**config.mk**
```make
export PLATFORM = ihp-sg13g2
export DESIGN_NAME = watch2count
export DESIGN_NICKNAME = d
export VERILOG_FILES = /design/src/rtl/watch2count.sv
export SDC_FILE = /design/constraint.sdc
export NUM_CORES = 1
export LEC_CHECK = 0
export ABC_AREA = 1
export BUFFER_PORTS_ARGS = -buffer_cell sg13g2_buf_1
export CAP_MARGIN = 20
export CORE_ASPECT_RATIO = 1.75
export CORE_MARGIN = 30
export CORE_UTILIZATION = 40
export DETAILED_ROUTE_END_ITERATION = 6
export PLACE_DENSITY = 0.57
export SLEW_MARGIN = 0
export SYNTH_ARGS = -nofsm -noshare
export SYNTH_HDL_FRONTEND = slang
export SYNTH_SLANG_ARGS = --single-unit
```
**constraint.sdc**
```tcl
create_clock -name clk -period 2.3 [get_ports clk]
set_input_delay 0.345 -clock clk [delete_from_list [all_inputs] [get_ports clk]]
set_output_delay 0.345 -clock clk [all_outputs]
set_load 0.01 [all_outputs]
```
**src/rtl/watch2count.sv**
```systemverilog
// watch2count: converts watch time (hr, min, s, ms) into a linear millisecond
// count. The conversion is an iterative multiply-accumulate with one
// constant-multiply stage per clock, controlled by a start/busy/done handshake.
module watch2count #(
  parameter int BITS = 26
) (
  input  logic            clk,
  input  logic            nreset,
  input  logic            start,
  input  logic [9:0]      ms,
  input  logic [5:0]      s,
  input  logic [5:0]      min,
  input  logic [6:0]      hr,
  output logic            busy,
  output logic            done,
  output logic [BITS-1:0] count,
  output logic            err,
  output logic            ovf
);

  // The accumulator width is fixed: the largest valid result (35,999,999)
  // fits in 26 bits, so no stage can overflow it.
  localparam int ACC_W = 26;
  localparam int EXT_W = (BITS > ACC_W) ? BITS : ACC_W;

  typedef enum logic [2:0] {
    IDLE,
    MUL_MIN,
    MUL_S,
    MUL_MS,
    FINISH
  } state_t;

  state_t             state;
  state_t             state_nxt;
  logic [ACC_W-1:0]   acc;
  logic               range_err;
  logic [9:0]         ms_l;
  logic [5:0]         s_l;
  logic [5:0]         min_l;

  // x*60 as shift-add: 64x - 4x.
  function automatic logic [ACC_W-1:0] mul60(input logic [ACC_W-1:0] x);
    return (x << 6) - (x << 2);
  endfunction

  // x*1000 as shift-add: 1024x - 16x - 8x.
  function automatic logic [ACC_W-1:0] mul1000(input logic [ACC_W-1:0] x);
    return (x << 10) - (x << 4) - (x << 3);
  endfunction

  // Low BITS bits of the accumulator, zero-extended when BITS is wider.
  function automatic logic [BITS-1:0] fit_count(input logic [ACC_W-1:0] x);
    logic [EXT_W-1:0] ext;
    ext = EXT_W'(x);
    return ext[BITS-1:0];
  endfunction

  // Set when the accumulator holds any bit at or above position BITS.
  function automatic logic fit_ovf(input logic [ACC_W-1:0] x);
    logic [EXT_W-1:0] ext;
    ext = EXT_W'(x);
    return (ext >> BITS) != '0;
  endfunction

  // State register.
  always_ff @(posedge clk or negedge nreset) begin
    if (!nreset) state <= IDLE;
    else         state <= state_nxt;
  end

  // Next-state logic: a fixed walk through the stages once started.
  always_comb begin
    state_nxt = state;
    case (state)
      IDLE:    if (start) state_nxt = MUL_MIN;
      MUL_MIN: state_nxt = MUL_S;
      MUL_S:   state_nxt = MUL_MS;
      MUL_MS:  state_nxt = FINISH;
      FINISH:  state_nxt = IDLE;
      default: state_nxt = IDLE;
    endcase
  end

  // Input capture at the accepted start; frozen for the rest of the conversion.
  always_ff @(posedge clk) begin
    if (state == IDLE && start) begin
      ms_l  <= ms;
      s_l   <= s;
      min_l <= min;
    end
  end

  // Accumulator stages, handshake flags and result registers.
  always_ff @(posedge clk or negedge nreset) begin
    if (!nreset) begin
      acc       <= '0;
      range_err <= 1'b0;
      busy      <= 1'b0;
      done      <= 1'b0;
      count     <= '0;
      err       <= 1'b0;
      ovf       <= 1'b0;
    end else begin
      done <= 1'b0;
      case (state)
        IDLE: begin
          if (start) begin
            acc       <= ACC_W'(hr);
            range_err <= (ms > 10'd999) | (s > 6'd59) | (min > 6'd59) | (hr > 7'd9);
            busy      <= 1'b1;
          end
        end
        MUL_MIN: acc <= mul60(acc) + ACC_W'(min_l);
        MUL_S:   acc <= mul60(acc) + ACC_W'(s_l);
        MUL_MS:  acc <= mul1000(acc) + ACC_W'(ms_l);
        FINISH: begin
          busy <= 1'b0;
          done <= 1'b1;
          if (range_err) begin
            count <= '0;
            err   <= 1'b1;
            ovf   <= 1'b0;
          end else begin
            count <= fit_count(acc);
            err   <= 1'b0;
            ovf   <= fit_ovf(acc);
          end
        end
        default: ;
      endcase
    end
  end

endmodule

```
==> reports/metrics.csv, run 1 <==
metric;value;unit
max_fanout_violation_count;1;
route.final.wire_length;29330;um
design.final.nets;1272;
number_of_top_level_pins;62;
ctsRootBufferMaster;buf_8;
worstPathArrival;2930;ps
drc;0;
worst-path-max-fanout;6;
mux_share_of_post_synthesis_cell_area;2.469;%
ant_nets;0;
most_frequently_used_flop_master_after_synthesis;dfrbpq_1;
cts_inserted_buffers;17;
syn_area_per_cell;12.69;sq um
grt_setup_unrepaired;yes;
worst_skew_pair.late_latency;300;ps
startpoint_class_of_the_critical_path;flip-flop;
clock_skew;9.223;ps
antenna_found_initial;0;
crit_path_frequent_cell;nand2_2;
routed_via_density;5.488;
sequential_fraction_of_the_synthesis_area;36.00;%
max_freq;363.0;MHz
cpPeakStageDelay;200;ps
final.min_clock_period;2755;ps
timing_hold_violations_final;0;
synthSimpleGateAreaFrac;34.14;%
initial_core_util;40.29;%
worst_margin_pin_slew;366.9;ps
yosys_register_bits;81;
final_common_cell;buf_1;
synth_compound_area_share;11.71;%
final_core_util;53.59;%
synthesis.area;0.01102;sq mm
timing.max_slew.rel_slack;85.37;%
port_buffer_count;60;
gr-total-overflow;0;
core-area;0.02736;sq mm
synthDistinctLibCells;33;
fillers;1691;
cts_tree;built;
timing.critical_path.to_type;flip-flop;
syn_to_final_growth;33.02;%
tapCellCount;0;
cts_hold_repair.buffers;0;
final_max_slew_viol_count;0;
ctsHtreeMaxLevel;4;
hpwlAfterDp;22410;um
worst-setup-path-type;reg -> reg;
die_span_in_x;185.5;um
antenna_cells_inserted;0;
grt_pass1_wl;46850;um
hp-class;in -> reg;
groute.usage.overall;8.101;%
violated_checks;fanout limit, setup timing;
detailedRoute.firstIterationViolations;408;
mostFrequentLayoutCells;buf_1 (336), nand2_1 (183), inv_1 (95);
timing.final.setup_violations;11;
postSynthCellCount;869;
crit_path_top_delay_cell;dfrbpq_2;
outcome;finished, violations left;
fin_ws;-454.8;ps
max-cap-violations;0;
via_count;6877;
cts_sinks;81;
largest_net_degree_at_the_start_of_global_routing;17;
floorplan.rows;58;
combinational_family_with_the_most_area_after_synthesis;simple AND/OR/NAND/NOR gates;
drt_pass1_iterations;4;
yosys_warnings;1;
grt_pass1_vias;6888;
post-route-period-util;119.8;%
clk_transition_reported_paths;30;ps
post_route_cells_drive_above_1_share;9.417;%
die_height;279.6;um
cts_buffer_depth;2;
die_area;0.05187;sq mm
yosys.area_share.xor_xnor;6.847;%
place.gp.congestion;0.5055;
avgRoutedWirePerCell;23.41;um
worstPathRequired;2480;ps
-- path summary, 6_finish.rpt --
path                           start         to  slack (ps)  cells past startpoint
min                           min[0]   min_l[0]         210                      3
max reg2reg                 state[1]    acc[25]        -450                     33
max                         state[1]    acc[25]        -450                     33
max in group asynchronous     nreset       busy        1340                      4
min in group asynchronous     nreset   count[3]         340                      1
min reg2reg                count[12]  count[12]         280                      2
-- layout make-up --
class	count	area (sq um)	area share, %
Inverter	90	533.4	3.638
Sequential cell	81	3977	27.12
Timing Repair Buffer	372	3001	20.47
Tie cell	23	166.9	1.138
Clock inverter	15	81.65	0.5568
Clock buffer	17	749.3	5.110
Multi-Input combinational cell	655	6154	41.97
-- worst max-delay path, delay by kind of cell (launching register included) --
kind / cells / cell delay, ps
simple gates: 27 / 1920
flops: 1 / 200
compound gates: 1 / 180
buf+inv: 5 / 350
-- sequential cells by signal, indices dropped and copies added (netlist names) --
register,cells
acc,26
busy,1
count,26
done,1
err,1
min_l,6
ms_l,10
range_err,1
s_l,6
state,3
-- cells in the mapped netlist, types with 15 or more instances --
cell        n  area (sq um)
xnor2_1    44         638.7
nand2b_1   23         208.7
nand2_1   191          1386
nand3_1    87         789.3
inv_1      84         457.2
nor2_1     71         515.3
nand2_2    20         217.7
a22oi_1    21         227.8
nor2b_1    29         263.1
a21oi_1    49         444.5
buf_1      31         225.0
o21ai_1    53         480.8
dfrbpq_1   81          3968
mux2_1     15         272.2
-- what timing repair did --
| item | CTS | global route |
|---|---|---|
| pin swaps | 22 | 28 |
| resized for setup | 30 | 35 |
| setup buffers | 167 | 20 |
| setup endpoints to repair | 7 | 27 |
-- metal layers --
metal | vias up | global-route usage [%] | wire, um
Metal1 | 3606 | - | -
Metal4 | 0 | 1.599 | 2798
Metal5 | - | 0 | 0
Metal3 | 293 | 9.519 | 9683
Metal2 | 2978 | 22.92 | 16850
-- metrics by stage --
stage / TNS, ps / setup slack (ps) / hold slack, ps / cells / instance area (sq um)
detailed placement: -1323 / -361.3 / 279.3 / 1122 / 12800
global route: -5067 / -677.8 / 194.7 / 1253 / 14660
CTS: -3328 / -289.8 / 180.1 / 1318 / 14970
global placement: -977.1 / -289.2 / 275.4 / 1122 / 12800
finish: -2750 / -454.8 / 213.5 / 1253 / 14660
floorplan: -398.7 / -180.2 / 268.0 / 890 / 11180
-- logic make-up (layout without fill, tap and decap cells) --
logic type                count (synthesis)  after routing
DFF                                      81             81
other                                     2             23
muxes                                    15             15
and+or+nand+nor                         455            455
xor gates and xnor gates                 52             52
buffers and inverters                   131            494
AOI/OAI and AO/OA                       133            133
Power of run 1 is not shown: default switching activity piles up to over one toggle a cycle in this logic, so the estimate is an artifact.
==> inputs of run 2 (changes only) <==
--- a/config.mk
+++ b/config.mk
@@ -12,7 +12,6 @@
 export CORE_MARGIN = 30
 export CORE_UTILIZATION = 40
 export DETAILED_ROUTE_END_ITERATION = 6
-export PLACE_DENSITY = 0.57
 export SLEW_MARGIN = 0
 export SYNTH_ARGS = -nofsm -noshare
 export SYNTH_HDL_FRONTEND = slang
==> reports/metrics.csv, run 2 (same netlist as run 1, synthesis figures left out) <==
metric;value;unit;change
number_of_top_level_pins;62;;unchanged
die_height;279.6;um;unchanged
final_common_cell;buf_1;;
max-cap-violations;0;;unchanged
cts_buffer_depth;2;;unchanged
detailedRoute.firstIterationViolations;443;;+8.6%
cpPeakStageDelay;200;ps;about the same
design.final.nets;1190;;-6.4%
violated_checks;fanout limit, setup timing;;
grt_pass1_vias;6272;;-8.9%
layoutNonFillerInstCount;1171;;-6.5%
crit_path_top_delay_cell;dfrbpq_2;;
antenna_found_initial;0;;unchanged
die_span_in_x;185.5;um;unchanged
hp-class;in -> reg;;
final_core_util;50.47;%;-3.1 points
syn_to_final_growth;25.26;%;
outcome;finished, violations left;;
ant_nets;0;;unchanged
groute.usage.overall;7.173;%;-0.93 points
post_route_cells_drive_above_1_share;7.173;%;-2.2 points
fin_ws;-440.3;ps;+14.50 ps
place.gp.congestion;0.5080;;+0.49%
avgRoutedWirePerCell;23.00;um;-1.8%
timing.critical_path.max_delay_family;simple AND/OR/NAND/NOR gates;;
timing.max_slew.rel_slack;82.44;%;-2.9 points
cts_tree;built;;
max_fanout_violation_count;1;;unchanged
core-area;0.02736;sq mm;unchanged
cp_num_buf_inv;2;;-3
die_area;0.05187;sq mm;unchanged
max_freq;364.9;MHz;+0.53%
cts_hold_repair.buffers;0;;unchanged
initial_core_util;40.29;%;unchanged
antenna_cells_inserted;0;;unchanged
final.min_clock_period;2740;ps;-14.50 ps
worst_margin_pin_slew;440.3;ps;+73.38 ps
grt_setup_unrepaired;yes;;
timing.critical_path.to_type;flip-flop;;
timing.final.setup_violations;10;;-1
clock_skew;6.971;ps;-2.252 ps
final_max_slew_viol_count;0;;unchanged
tapCellCount;0;;unchanged
via_count;6591;;-4.2%
routed_via_density;5.629;;+2.6%
route.final.wire_length;26930;um;-8.2%
drt_pass1_iterations;5;;+1
worst_skew_pair.late_latency;300;ps;about the same
mostFrequentLayoutCells;buf_1 (270), nand2_1 (189), inv_1 (95);;
post-route-period-util;119.1;%;-0.63 points
layout_top_registers;acc: 26 flops, count: 26 flops, ms_l: 10 flops;;
worst-path-max-fanout;5;;-1
clk_transition_reported_paths;30;ps;about the same
cts_sinks;81;;unchanged
dp.cells;1101;;-1.9%
startpoint_class_of_the_critical_path;flip-flop;;
ctsHtreeMaxLevel;4;;unchanged
port_buffer_count;60;;unchanged
timing_hold_violations_final;0;;unchanged
cts_inserted_buffers;17;;unchanged
grt_pass1_wl;41750;um;-11%
worstPathArrival;2920;ps;about the same
gr-total-overflow;0;;unchanged
drc;0;;unchanged
crit_path_frequent_cell;nand2_2;;
worst-setup-path-type;reg -> reg;;
largest_net_degree_at_the_start_of_global_routing;17;;unchanged
ctsRootBufferMaster;buf_8;;
hpwlAfterDp;21580;um;-3.7%
worstPathRequired;2480;ps;about the same
floorplan.rows;58;;unchanged
## run 2: metal layers
metal | wire length [um] | track usage (%)
Metal2 | 15430 | 20.42
Metal3 | 9193 | 8.709
Metal4 | 2307 | 0.9406
Metal5 | 0 | 0
## run 2: final timing paths
check	to	depth (start not counted)	from	slack, ps
max	acc[25]	31	state[1]	-440
min	min_l[0]	3	min[0]	210
max reg2reg	acc[25]	31	state[1]	-440
min reg2reg	count[16]	2	count[16]	290
max in group asynchronous	count[16]	3	nreset	1350
min in group asynchronous	acc[5]	1	nreset	400
## run 2: repair_timing
item / 4_1_cts / 5_1_grt
endpoints found under the setup margin: 7 / 12
gates cloned: 0 / 0
pin swaps: 8 / 15
gates resized for setup: 6 / 18
setup buffers: 55 / 11
## run 2: stage by stage
step	setup WS, ps	hold slack [ps]	instance area, sq um	TNS (ps)
floorplan	-180.2	268.0	11180	-398.7
global placement	-297.4	275.6	12580	-1147
detailed placement	-360.7	279.7	12580	-1529
CTS	-278.3	180.7	13830	-2596
global route	-667.7	171.8	13810	-5301
finish	-440.3	206.4	13810	-2891
## run 2: tightest hold or removal path, stage by stage
cell     delay, ps
buf_1           50
nand2_1         40
o21ai_1         40
## run 2: final cells by class
class | instances | area, sq um
fillers | 1699 | 13550
tie cells | 23 | 166.9
flip-flops and latches | 81 | 3972
clock buffers | 17 | 749.3
repair buffers | 290 | 2214
multi-input cells | 655 | 6093
inverters | 90 | 533.4
clock inverters | 15 | 81.65
Power of run 2 is left out for the same reason.
==> inputs of run 3 (changes only) <==
--- a/config.mk
+++ b/config.mk
@@ -12,6 +12,7 @@
 export CORE_MARGIN = 30
 export CORE_UTILIZATION = 40
 export DETAILED_ROUTE_END_ITERATION = 6
+export MAX_ROUTING_LAYER = Metal4
 export SLEW_MARGIN = 0
 export SYNTH_ARGS = -nofsm -noshare
 export SYNTH_HDL_FRONTEND = slang
==> reports/metrics.csv, run 3 (same netlist as run 1, synthesis figures left out) <==
metric;value;unit;change
outcome;finished, violations left;;
violated_checks;fanout limit, setup timing;;
final_core_util;50.38;%;-0.086 points
timing.final.setup_violations;10;;unchanged
cts_sinks;81;;unchanged
floorplan.rows;58;;unchanged
design.final.nets;1193;;+0.25%
worst-setup-path-type;reg -> reg;;
worst-path-max-fanout;5;;unchanged
drt_pass1_iterations;5;;unchanged
place.gp.congestion;0.6280;;+24%
syn_to_final_growth;25.05;%;
hp-class;in -> reg;;
clk_transition_reported_paths;30;ps;about the same
largest_net_degree_at_the_start_of_global_routing;17;;unchanged
cts_tree;built;;
die_height;279.6;um;unchanged
multiInputGateArea;0.006089;sq mm;about the same
timing.critical_path.to_type;flip-flop;;
max_fanout_violation_count;1;;unchanged
ant_nets;0;;unchanged
worstPathArrival;2900;ps;-20 ps
clock_skew;9.477;ps;+2.506 ps
port_buffer_count;60;;unchanged
die_span_in_x;185.5;um;unchanged
tapCellCount;0;;unchanged
grt_setup_unrepaired;yes;;
cpPeakStageDelay;200;ps;about the same
layout_top_registers;acc: 26 flops, count: 26 flops, ms_l: 10 flops;;
antenna_cells_inserted;0;;unchanged
number_of_top_level_pins;62;;unchanged
core-area;0.02736;sq mm;unchanged
gr-total-overflow;0;;unchanged
ctsRootBufferMaster;buf_8;;
dp_worst_slack;-360.7;ps;unchanged
final_max_slew_viol_count;0;;unchanged
fin_ws;-412.4;ps;+27.91 ps
grt_pass1_vias;6324;;+0.83%
cts_hold_repair.buffers;0;;unchanged
worst_margin_pin_slew;440.2;ps;-0.02360 ps
cts_inserted_buffers;17;;unchanged
groute.usage.overall;9.902;%;+2.7 points
mostFrequentLayoutCells;buf_1 (277), nand2_1 (190), inv_1 (95);;
initial_core_util;40.29;%;unchanged
timing_hold_violations_final;0;;unchanged
fillers;1696;;-0.18%
detailedRoute.firstIterationViolations;412;;-7.0%
routed_via_density;5.625;;about the same
cts_buffer_depth;2;;unchanged
route.final.wire_length;26710;um;-0.80%
max_freq;368.7;MHz;+1.0%
final_common_cell;buf_1;;
die_area;0.05187;sq mm;unchanged
max-cap-violations;0;;unchanged
timing.max_slew.rel_slack;82.44;%;about the same
startpoint_class_of_the_critical_path;flip-flop;;
hpwlAfterDp;21580;um;unchanged
worstPathRequired;2480;ps;about the same
crit_path_top_delay_cell;dfrbpq_2;;
ctsHtreeMaxLevel;4;;unchanged
final.min_clock_period;2712;ps;-27.91 ps
avgRoutedWirePerCell;22.75;um;-1.1%
antenna_found_initial;0;;unchanged
worst_skew_pair.late_latency;300;ps;about the same
grt_pass1_wl;41840;um;+0.21%
crit_path_frequent_cell;nand2_2;;
area.sequential;0.003972;sq mm;unchanged
post-route-period-util;117.9;%;-1.2 points
drc;0;;unchanged
via_count;6604;;+0.20%
post_route_cells_drive_above_1_share;6.729;%;-0.44 points
==> run 3: stage by stage <==
step	std cells	cell area, sq um	hold slack (ps)	setup TNS [ps]
2_1_floorplan	890	11180	268.0	-398.7
3_5_place_dp	1101	12580	279.7	-1529
3_3_place_gp	1101	12580	275.6	-1147
6_report	1174	13790	206.4	-2527
4_1_cts	1188	13830	180.7	-2596
5_1_grt	1174	13790	168.6	-4700
==> run 3: worst paths after layout <==
check                             to  slack (ps)      start  cells after the start
max                          acc[24]        -410   state[1]                     31
min                         min_l[0]         210     min[0]                      3
max reg2reg                  acc[24]        -410   state[1]                     31
min reg2reg                count[16]         280  count[16]                      2
max in group asynchronous  count[16]        1340     nreset                      3
min in group asynchronous     acc[5]         410     nreset                      1
==> run 3: worst max-delay path, delay by kind of cell, from the launching register on <==
| kind | cells | cell delay (ps) |
|---|---|---|
| DFF | 1 | 200 |
| xor gates and xnor gates | 1 | 140 |
| buffers and inverters | 3 | 210 |
| AOI/OAI and AO/OA | 1 | 160 |
| and+or+nand+nor | 26 | 1860 |
==> run 3: final cells by class <==
cell class	count	share of cell area, %
clock inverter	15	0.5923
inverter	90	3.896
sequential	81	28.81
timing repair buffer	293	15.89
tie	23	1.211
multi-input combinational	655	44.17
clock buffer	17	5.436
==> run 3: timing repair <==
action                                  4_1_cts  5_1_grt
resized for setup                             6       13
pin swaps                                     8       16
setup buffers                                55       13
endpoints found under the setup margin        7       12
==> run 3: layer usage <==
layer	track usage [%]	vias up	wire, um
Metal1	-	3452	-
Metal2	20.31	2908	15120
Metal3	8.655	244	9152
Metal4	1.077	0	2442
Metal5	-	-	0
Power of run 3 is left out for the same reason.
